File: src/rtl/mult_accum_if.sv
// Bus between the seqmult product stream / frame control and the accumulator.
// The producer side (multiplier + controller) uses master; the accumulator uses slave.
interface mult_accum_if #(
  parameter int PW    = 8,
  parameter int ACC_W = 12,
  parameter int CNT_W = 3
);
  logic [PW-1:0]    op_in;
  logic             ready_in;
  logic             start;
  logic [ACC_W-1:0] acc_out;
  logic [CNT_W-1:0] count;
  logic             busy;
  logic             done;
  logic             ovf;

  modport master (
    output op_in, ready_in, start,
    input  acc_out, count, busy, done, ovf
  );

  modport slave (
    input  op_in, ready_in, start,
    output acc_out, count, busy, done, ovf
  );
endinterface

File: src/rtl/mult_accum.sv
// Frame accumulator for the sequential multiplier: sums COUNT_N products,
// one per rising edge of the multiplier's ready level, with sticky overflow.
module mult_accum #(
  parameter int PW      = 8,
  parameter int ACC_W   = 12,
  parameter int COUNT_N = 4,
  parameter int CNT_W   = 3
) (
  input  logic         clk,
  input  logic         rst_a,
  mult_accum_if.slave  bus
);

  localparam logic [1:0] ST_IDLE  = 2'd0;
  localparam logic [1:0] ST_ACCUM = 2'd1;
  localparam logic [1:0] ST_DONE  = 2'd2;

  localparam logic [CNT_W-1:0] LAST_CNT = CNT_W'(COUNT_N - 1);

  logic [1:0]       state_q, state_d;
  logic             ready_dly_q, ready_dly_d;
  logic [ACC_W-1:0] acc_q, acc_d;
  logic [CNT_W-1:0] count_q, count_d;
  logic             busy_q, busy_d;
  logic             done_q, done_d;
  logic             ovf_q, ovf_d;

  logic             rise;
  logic [ACC_W:0]   sum;

  assign rise = bus.ready_in & ~ready_dly_q;
  assign sum  = {1'b0, acc_q} + (ACC_W+1)'(bus.op_in);

  // Next-state logic: a start clears the frame from IDLE or DONE; in ACCUM only ready rises matter.
  always_comb begin
    state_d     = state_q;
    ready_dly_d = bus.ready_in;
    acc_d       = acc_q;
    count_d     = count_q;
    busy_d      = busy_q;
    done_d      = done_q;
    ovf_d       = ovf_q;
    case (state_q)
      ST_IDLE, ST_DONE: begin
        if (bus.start) begin
          acc_d   = '0;
          count_d = '0;
          ovf_d   = 1'b0;
          busy_d  = 1'b1;
          done_d  = 1'b0;
          state_d = ST_ACCUM;
        end
      end
      ST_ACCUM: begin
        if (rise) begin
          acc_d   = sum[ACC_W-1:0];
          count_d = count_q + CNT_W'(1);
          if (sum[ACC_W]) begin
            ovf_d = 1'b1;
          end
          if (count_q == LAST_CNT) begin
            busy_d  = 1'b0;
            done_d  = 1'b1;
            state_d = ST_DONE;
          end
        end
      end
      default: begin
        state_d = ST_IDLE;
      end
    endcase
  end

  // Register all state and outputs; reset clears everything asynchronously.
  always_ff @(posedge clk or negedge rst_a) begin
    if (!rst_a) begin
      state_q     <= ST_IDLE;
      ready_dly_q <= 1'b0;
      acc_q       <= '0;
      count_q     <= '0;
      busy_q      <= 1'b0;
      done_q      <= 1'b0;
      ovf_q       <= 1'b0;
    end else begin
      state_q     <= state_d;
      ready_dly_q <= ready_dly_d;
      acc_q       <= acc_d;
      count_q     <= count_d;
      busy_q      <= busy_d;
      done_q      <= done_d;
      ovf_q       <= ovf_d;
    end
  end

  assign bus.acc_out = acc_q;
  assign bus.count   = count_q;
  assign bus.busy    = busy_q;
  assign bus.done    = done_q;
  assign bus.ovf     = ovf_q;

endmodule

File: src/flat_wrapper.sv
// flat-port wrapper written by rule: the top's interface ports become plain ports
module mult_accum_flat 
#(
  parameter int PW      = 8,
  parameter int ACC_W   = 12,
  parameter int COUNT_N = 4,
  parameter int CNT_W   = 3
)
  (clk, rst_a, bus_op_in, bus_ready_in, bus_start, bus_acc_out, bus_count, bus_busy, bus_done, bus_ovf);
  mult_accum_if #(.PW(PW), .ACC_W(ACC_W), .CNT_W(CNT_W)) bus_i ();
  input  logic clk;
  input  logic rst_a;
  input wire logic [$bits(bus_i.op_in)-1:0] bus_op_in;
  input wire logic [$bits(bus_i.ready_in)-1:0] bus_ready_in;
  input wire logic [$bits(bus_i.start)-1:0] bus_start;
  output wire logic [$bits(bus_i.acc_out)-1:0] bus_acc_out;
  output wire logic [$bits(bus_i.count)-1:0] bus_count;
  output wire logic [$bits(bus_i.busy)-1:0] bus_busy;
  output wire logic [$bits(bus_i.done)-1:0] bus_done;
  output wire logic [$bits(bus_i.ovf)-1:0] bus_ovf;
  assign bus_i.op_in = bus_op_in;
  assign bus_i.ready_in = bus_ready_in;
  assign bus_i.start = bus_start;
  assign bus_acc_out = bus_i.acc_out;
  assign bus_count = bus_i.count;
  assign bus_busy = bus_i.busy;
  assign bus_done = bus_i.done;
  assign bus_ovf = bus_i.ovf;
  mult_accum #(.PW(PW), .ACC_W(ACC_W), .COUNT_N(COUNT_N), .CNT_W(CNT_W)) u_core (.clk(clk), .rst_a(rst_a), .bus(bus_i));
endmodule
File: config.mk
export PLATFORM = ihp-sg13g2
export DESIGN_NAME = mult_accum_flat
export DESIGN_NICKNAME = d
export VERILOG_FILES = /design/src/rtl/mult_accum_if.sv /design/src/rtl/mult_accum.sv /design/src/flat_wrapper.sv
export SDC_FILE = /design/constraint.sdc
export NUM_CORES = 1
export LEC_CHECK = 0
export BUFFER_PORTS_ARGS = -buffer_cell sg13g2_buf_2
export CORE_MARGIN = 22
export CORE_UTILIZATION = 30
export CTS_CLUSTER_DIAMETER = 80
export DETAILED_ROUTE_END_ITERATION = 16
export SLEW_MARGIN = 25
export SYNTH_ARGS = -nofsm -noshare
export SYNTH_HDL_FRONTEND = slang
export SYNTH_SLANG_ARGS = --single-unit
File: constraint.sdc
create_clock -name clk -period 1.6 [get_ports clk]
set_input_delay 0.24 -clock clk [delete_from_list [all_inputs] [get_ports clk]]
set_output_delay 0.24 -clock clk [all_outputs]
set_load 0.02 [all_outputs]
After elaboration in Yosys (flattened, before gate mapping)
Cells that the tools add are included.
{"block": "word_totals", "reg_bits": 21, "latchBits": 0, "ram_bits": 0, "mem_bits_ro": 0, "input_bits": 12, "output_inout_bits": 18, "word_cells": 46, "memories": 0}
{"block": "op_classes", "n_addsub": 2, "n_mul": 0, "div_mod_pow": 0, "magnitude_cmp": 0, "eq_ne": 7, "shifts": 0, "mux": 21, "bitwise": 2, "reduce_logical": 7}
{"cell": "2-to-1 mux 12 bit", "n": 2}
{"cell": "one-hot mux 12 bit (2 select lines)", "n": 1}
{"cell": "adder 12 x 8 -> 13 bit", "n": 1}
{"cell": "2-to-1 mux 1 bit", "n": 8}
{"cell": "AND reduction 4 bit", "n": 2}
{"cell": "2-to-1 mux 2 bit", "n": 3}
{"cell": "2-to-1 mux 3 bit", "n": 2}
{"cell": "inequality test 2 x 1 -> 1 bit (second input constant)", "n": 3}
{"cell": "one-hot mux 1 bit (2 select lines)", "n": 3}
{"cell": "one-hot mux 3 bit (2 select lines)", "n": 1}
{"cell": "AND reduction 3 bit", "n": 2}
{"cell": "one-hot mux 2 bit (2 select lines)", "n": 1}
{"cell": "adder 3 x 1 -> 3 bit (second input constant)", "n": 1}
{"cell": "equality test 3 x 2 -> 1 bit (second input constant)", "n": 1}
{"cell": "equality test 2 x 1 -> 1 bit (second input constant)", "n": 1}
{"cell": "equality test 2 bit (second input constant)", "n": 1}
{"cell": "logical NOT 2 bit", "n": 1}
{"cell": "inequality test 2 bit (second input constant)", "n": 1}
{"cell": "nonzero test 2 bit", "n": 1}
{"cell": "OR reduction 2 bit", "n": 1}
{"cell": "bitwise AND 1 bit", "n": 1}
{"cell": "inverter 1 bit", "n": 1}

Depth between registers and ports, before layout
Gate-level depths: netlist of run 1.
{"block": "logic_depth", "word_depth": 4, "depth_mapped": 8, "mapped_depth_nobuf": 7}

Least setup slack after synthesis of run 1
No wires, ideal clock.
{"block": "synth_timing", "kind": "reg-to-reg", "from": "register u_core.acc_q[0] (netlist: u_core.bus.acc_out[0])", "to": "register u_core.acc_q[10] (netlist: u_core.bus.acc_out[10])", "setup_time_ns": 0.119, "t_arrival_ns": 1.265, "required_ns": 1.481, "slack_ns": 0.216, "path_stages_with_launch": 9, "n_path_buf": 1, "period_less_slack_ns": 1.384, "path_cell_list": "dfrbpq_1 > a21oi_1 > a221oi_1 > buf_4 > nor4_2 > nor4_2 > a22oi_1 > a21o_1 > a21o_1"}
{"block": "synth_via", "elab_chain_len": 3}
{"element": "start: declaration", "line_no": "mult_accum.sv:22", "source": "logic [ACC_W-1:0] acc_q, acc_d;"}
{"element": "start signal: assignment", "line_no": "mult_accum.sv:79", "source": "acc_q <= '0;"}
{"element": "start signal: assignment", "line_no": "mult_accum.sv:87", "source": "acc_q <= acc_d;"}
{"element": "adder 12 x 8 -> 13 bit", "line_no": "mult_accum.sv:32", "source": "assign sum = {1'b0, acc_q} + (ACC_W+1)'(bus.op_in);"}
{"element": "2-to-1 mux 12 bit", "line_no": "mult_accum.sv:55", "source": "if (rise) begin"}
{"element": "one-hot mux 12 bit (2 select lines)", "line_no": "mult_accum.sv:43", "source": "case (state_q)"}
No other way between the ends. The select of a mux whose other input is x is not followed.
A chain may end at the register's enable or synchronous reset.

Worst setup path in the final report of run 1
Ends and elaborated chain as after synthesis.

==> reports/summary.txt, run 1 <==
routed wl Metal4 -> 76 microns
Tmin final -> 1.50 ns
setup repair bufs after CTS -> 0
fmax -> 668 MHz
sequential-to-total area share from yosys stat -> 0.417
pre-CTS setup slack -> 0.0468 ns
vias in the first global route -> 1359
critical path startpoint category -> flip-flop
Post-Syn Area per Cell -> 14.5 sq um
routed length per placed instance -> 23.3 microns
Synth cell types -> 30
RSZ-0062 raised after global routing -> no
FF+latch count, synth -> 21
Initial Utilization -> 0.315
final antenna diode count -> 0
cell taking the most area after synthesis -> dfrbpq_1
WS Path Type -> flip-flop to flip-flop
Area contributors post-synth -> dfrbpq_1 (42%), o21ai_1 (11%), nand2_1 (5.9%)
final WL -> 5140 microns
area grow syn2layout -> 17.5%
Metal3 WL -> 2290 microns
Leak -> 317 nW
final setup margin -> 0.104 ns
fin crit share -> 0.935
DR iter-0 viols -> 54
total gr overflow -> 0
slew margin rel. -> 0.877
first-pass iteration count of the detailed router -> 4
max cap viols -> 0
status -> complete, no violations
IR drop worst, VDD -> 7.18 mV
R2R setup slack -> 0.10 ns
Post-Syn Area -> 2470 sq um
CTS Hold Bufs -> 0
CTS root buffer -> buf_4
CP max FO -> 7
Die W -> 135 microns
Worst-path clk slew -> 0.04 ns
NumNets Final -> 232
Mapped Cells -> 170
Synth Flop Type -> dfrbpq_1
H-tree depth -> 2
Core Util, Final -> 0.370
post-cts sizing count -> 0
fin. max-slew vios -> 0
Final Skew -> 0.00461 ns
via/cell ratio -> 6.10
PD cells -> 751 nW/um^2
max-fanout violation count -> 0
crit path capture type -> flip-flop
Crit path required time -> 1.68 ns
reg-to-reg startpoint -> u_core.bus.acc_out[0]
Mapped Nets -> 182
Synth top cells by count -> o21ai_1 (29), dfrbpq_1 (21), nand2_1 (20)
Worst Hold Class -> input pin to flip-flop
Vias -> 1349
row count -> 23
first-pass GRT wire length -> 8140 microns
worst-case reg-to-reg path depth -> 10
worst hold stages -> 1
worst slew pin tran -> 0.307 ns
ANT nets after route -> 0
CTS tree -> built
post-synth top area share -> 0.417
# setup viols final -> 0
synth warn -> 1
share of cells above drive strength 1 -> 0.190
clock latency at the later pin of the worst-skew pair -> 0.19 ns
hold wc startpoint -> bus_ready_in
setup TNS -> 0 ns
GP Congestion -> 0.488
core area -> 7850 sq um
Metal2 wire length -> 2780 microns
initial antenna violation count -> 0
drc violations -> 0
# IOs -> 30
capturing point of the worst reg2reg path -> u_core.bus.acc_out[10]
Longest Clk Path Bufs -> 2
Hold Fails Final Rpt -> 0
Buffers on Ports -> 29
Die H -> 135 microns
largest net degree at the start of global routing -> 9
most numerous cell in the Yosys netlist -> o21ai_1
Clock Sinks -> 21
gr usage total -> 0.0406
die area -> 18200 sq um
crit path DAT -> 1.57 ns
Worst Hold End -> u_core.ready_dly_q
TritonCTS Buffers -> 5
dpl hpwl -> 4070 microns
Well Taps -> 0
-- area by class of cell --
type | instances | area (sq um)
Fill cell | 530 | 4940
Clock inverter | 3 | 16.3
Sequential cell | 21 | 1030
Multi-Input combinational cell | 136 | 1330
Timing Repair Buffer | 49 | 412
Inverter | 7 | 38.1
Clock buffer | 5 | 72.6
-- sequential cells by signal, summed over array words and instances (netlist names) --
| register | count |
|---|---|
| u_core.state_q | 2 |
| u_core.bus.count | 3 |
| u_core.bus.ovf | 1 |
| u_core.ready_dly_q | 1 |
| u_core.bus.done | 1 |
| u_core.bus.busy | 1 |
| u_core.bus.acc_out | 12 |
-- worst max-delay path by stage --
| stage | endpoint | from | slack (ns) |
|---|---|---|---|
| after floorplan | u_core.bus.acc_out[10] | u_core.bus.acc_out[0] | 0.22 |
| after global placement | u_core.bus.acc_out[10] | bus_op_in[0] | 0.07 |
| after detailed placement | u_core.bus.acc_out[10] | bus_op_in[0] | 0.05 |
| after CTS | u_core.bus.acc_out[10] | u_core.bus.acc_out[0] | 0.08 |
| after global routing | u_core.bus.acc_out[10] | u_core.bus.acc_out[0] | 0.02 |
| final | u_core.bus.acc_out[10] | u_core.bus.acc_out[0] | 0.10 |
-- metal layers --
metal   up-vias  share of wire  global-route usage
Metal1      729              -                   -
Metal2      596           0.54               0.102
Metal3       24           0.44              0.0648
Metal4        0          0.015                   0
Metal5        -              0                   0
-- report_power, final --
part | switching [mW] | internal (mW) | total, mW
registers | 0.129 | 0.964 | 1.09
clock network | 0.118 | 0.121 | 0.239
logic | 0.504 | 0.345 | 0.848
total | 0.750 | 1.43 | 2.18
-- logic make-up (layout without fill, tap and decap cells) --
group / count (synthesis) / after routing / synth area share
buffers and inverters: 13 / 64 / 0.0434
xor gates and xnor gates: 7 / 7 / 0.0411
AOI/OAI and AO/OA: 52 / 52 / 0.218
DFF: 21 / 21 / 0.417
muxes: 1 / 1 / 0.00735
and+or+nand+nor: 76 / 76 / 0.273
-- worst max-delay path, cell delays in order (launching register included) --
cell and delay [ns]:
dfrbpq_1 0.23, a21oi_1 0.11, a221oi_1 0.10, buf_2 0.11
buf_1 0.11, o21ai_1 0.10, nand4_1 0.19, a22oi_1 0.12
buf_2 0.12, a21o_1 0.11, a21o_1 0.10
-- stage by stage --
stage	cell area, sq um	power [mW]	std cells	hold slack [ns]
CTS	2880	2.20	218	0.138
detailed placement	2790	1.95	210	0.280
floorplan	2470	1.65	170	0.268
global route	2900	2.33	221	0.131
global placement	2790	1.94	210	0.281
finish	2900	2.18	221	0.145
-- layout by cell type, fill, tap and decap left out, types with 7 or more instances in the layout --
cell and n:
nand2_1 20, nor2_1 15, dfrbpq_1 21, o21ai_1 29
buf_1 18, inv_1 10, nor3_1 7, buf_2 31
and2_1 8
(Power assumes the default switching activity.)
==> run 2: changes to the inputs <==
Settings changed: BUFFER_PORTS_ARGS -buffer_cell sg13g2_buf_2 to default, CTS_CLUSTER_DIAMETER 80 to default, DONT_BUFFER_PORTS from default to 1, SETUP_SLACK_MARGIN from default to 0.2.
==> reports/summary.txt, run 2 (same netlist as run 1, synthesis figures left out) <==
setup TNS -> 0 ns (unchanged)
fin crit share -> 0.843 (-0.0923)
ANT nets after route -> 0 (unchanged)
P_int -> 1.40 mW (-2.0%)
via/cell ratio -> 6.35 (+3.9%)
Leak -> 328 nW (+3.5%)
Worst Hold Class -> input pin to flip-flop
GP Congestion -> 0.491 (+0.55%)
share of cells above drive strength 1 -> 0.145 (-0.0450)
Die H -> 135 microns (unchanged)
Die W -> 135 microns (unchanged)
# setup viols final -> 0 (unchanged)
reg-to-reg startpoint -> u_core.bus.acc_out[5]
largest net degree at the start of global routing -> 22 (+13)
TritonCTS Buffers -> 5 (unchanged)
Power Total -> 2.16 mW (-0.88%)
most common cell after layout, fill and taps aside -> o21ai_1
Tmin final -> 1.35 ns (-0.148 ns)
CTS Hold Bufs -> 0 (unchanged)
H-tree depth -> 2 (unchanged)
Logic pwr share -> 0.348 (-0.041)
final antenna diode count -> 0 (unchanged)
Vias -> 1269 (-5.9%)
Buffers on Ports -> 0 (-100%)
WS Path Type -> flip-flop to flip-flop
fin. max-slew vios -> 0 (unchanged)
DP Area -> 2520 sq um (-9.6%)
IR drop worst, VDD -> 5.08 mV (-29%)
Crit path required time -> 1.67 ns (about the same)
Initial Utilization -> 0.315 (unchanged)
crit path DAT -> 1.42 ns (-0.15 ns)
CP endpoint -> u_core.bus.acc_out[11]
first-pass GRT wire length -> 7860 microns (-3.5%)
NumNets Final -> 211 (-9.1%)
max incr delay on CP -> 0.21 ns (-0.02 ns)
non-filler instance count after layout -> 200 (-9.5%)
gr usage total -> 0.0399 (-0.000739)
vias in the first global route -> 1206 (-11%)
final WL -> 5260 microns (+2.3%)
die area -> 18200 sq um (unchanged)
initial antenna violation count -> 0 (unchanged)
Sw Ratio -> 0.351 (+0.00726)
slew margin rel. -> 0.882 (+0.00445)
area grow syn2layout -> 11.2%
dpl hpwl -> 3940 microns (-3.3%)
placed instance count -> 180 (-14%)
Clock power frac -> 0.114 (+0.004)
sw power -> 0.759 mW (+1.2%)
CTS tree -> built
worst path cell trace -> a21oi_2, o21ai_1, buf_1, o21ai_1, nand4_1, a22oi_1, buf_2, nand3_1, nand3_1
drc violations -> 0 (unchanged)
clock latency at the later pin of the worst-skew pair -> 0.19 ns (about the same)
crit path capture type -> flip-flop
first-pass iteration count of the detailed router -> 4 (unchanged)
CP max FO -> 5 (-2)
most frequent cells in the layout -> o21ai_1 (29), buf_1 (22), nand2_1 (20)
Core Util, Final -> 0.350 (-0.0197)
total gr overflow -> 0 (unchanged)
max-fanout violation count -> 0 (unchanged)
Final Cell Area -> 2750 sq um (-5.3%)
critical path's slowest cell -> dfrbpq_2
R2R setup slack -> 0.25 ns (+0.15 ns)
routed length per placed instance -> 26.3 microns (+13%)
max reg flops -> 12 (unchanged)
RSZ-0062 raised after global routing -> yes
status -> complete, no violations
crit path from -> u_core.bus.acc_out[5]
worst-case reg-to-reg path depth -> 9 (-1)
Hold Fails Final Rpt -> 0 (unchanged)
DR iter-0 viols -> 47 (-13%)
Clock Sinks -> 21 (unchanged)
Worst-path clk slew -> 0.05 ns (about the same)
capturing point of the worst reg2reg path -> u_core.bus.acc_out[11]
hold wc startpoint -> bus_ready_in
worst slew pin tran -> 0.296 ns (-0.0111 ns)
critical path startpoint category -> flip-flop
Well Taps -> 0 (unchanged)
# IOs -> 30 (unchanged)
max cap viols -> 0 (unchanged)
fmax -> 742 MHz (+11%)
core area -> 7850 sq um (unchanged)
Longest Clk Path Bufs -> 2 (unchanged)
Final Skew -> 0.00309 ns (-0.00153 ns)
CTS root buffer -> buf_4
PD cells -> 787 nW/um^2 (+4.7%)
Seq pwr share -> 0.537 (+0.036)
row count -> 23 (unchanged)
-- run 2: final cells by class --
cell class	instances	area, sq um
clock inverter	3	16.3
timing repair buffer	28	214
inverter	7	38.1
clock buffer	5	72.6
fill	525	5100
sequential	21	1040
multi-input combinational	136	1370
-- run 2: per-layer routing --
| layer | vias up | routed length [microns] | track usage |
|---|---|---|---|
| Metal1 | 686 | - | - |
| Metal2 | 565 | 2950 | 0.101 |
| Metal3 | 18 | 2230 | 0.0632 |
| Metal4 | 0 | 85 | 0 |
| Metal5 | - | 0 | 0 |
-- run 2: how the worst min path moves through the flow --
stage | to | slack (ns) | cells past startpoint
finish | u_core.ready_dly_q | 0.08 | 0
global route | u_core.ready_dly_q | 0.06 | 0
CTS | u_core.ready_dly_q | 0.07 | 0
detailed placement | u_core.ready_dly_q | 0.27 | 0
global placement | u_core.ready_dly_q | 0.27 | 0
floorplan | u_core.state_q[1] | 0.27 | 1
-- run 2: power by group through the flow --
stage / Combinational (mW) / Sequential (mW) / Clock [mW]
2_1_floorplan: 0.468 / 1.19 / 0
3_3_place_gp: 0.667 / 1.16 / 0
3_5_place_dp: 0.674 / 1.16 / 0
4_1_cts: 0.700 / 1.15 / 0.252
5_1_grt: 0.837 / 1.19 / 0.270
6_report: 0.752 / 1.16 / 0.247
-- run 2: stage by stage --
step	hold slack (ns)	worst slack (ns)
5_1_grt	0.0551	0.167
3_5_place_dp	0.273	0.0999
4_1_cts	0.0674	0.212
6_report	0.0751	0.252
3_3_place_gp	0.273	0.150
2_1_floorplan	0.268	0.216
-- run 2: what timing repair did --
item                                    4_1_cts  5_1_grt
setup buffers                                 4        8
gates resized for setup                       1       15
endpoints found under the setup margin        4        8
pin swaps                                     3       11
-- run 2: critical path, delay by kind of cell (launching register included) --
kind / cells / cell delay, ns
buffers and inverters: 2 / 0.25
DFF: 1 / 0.21
and+or+nand+nor: 3 / 0.32
AOI/OAI and AO/OA: 4 / 0.46
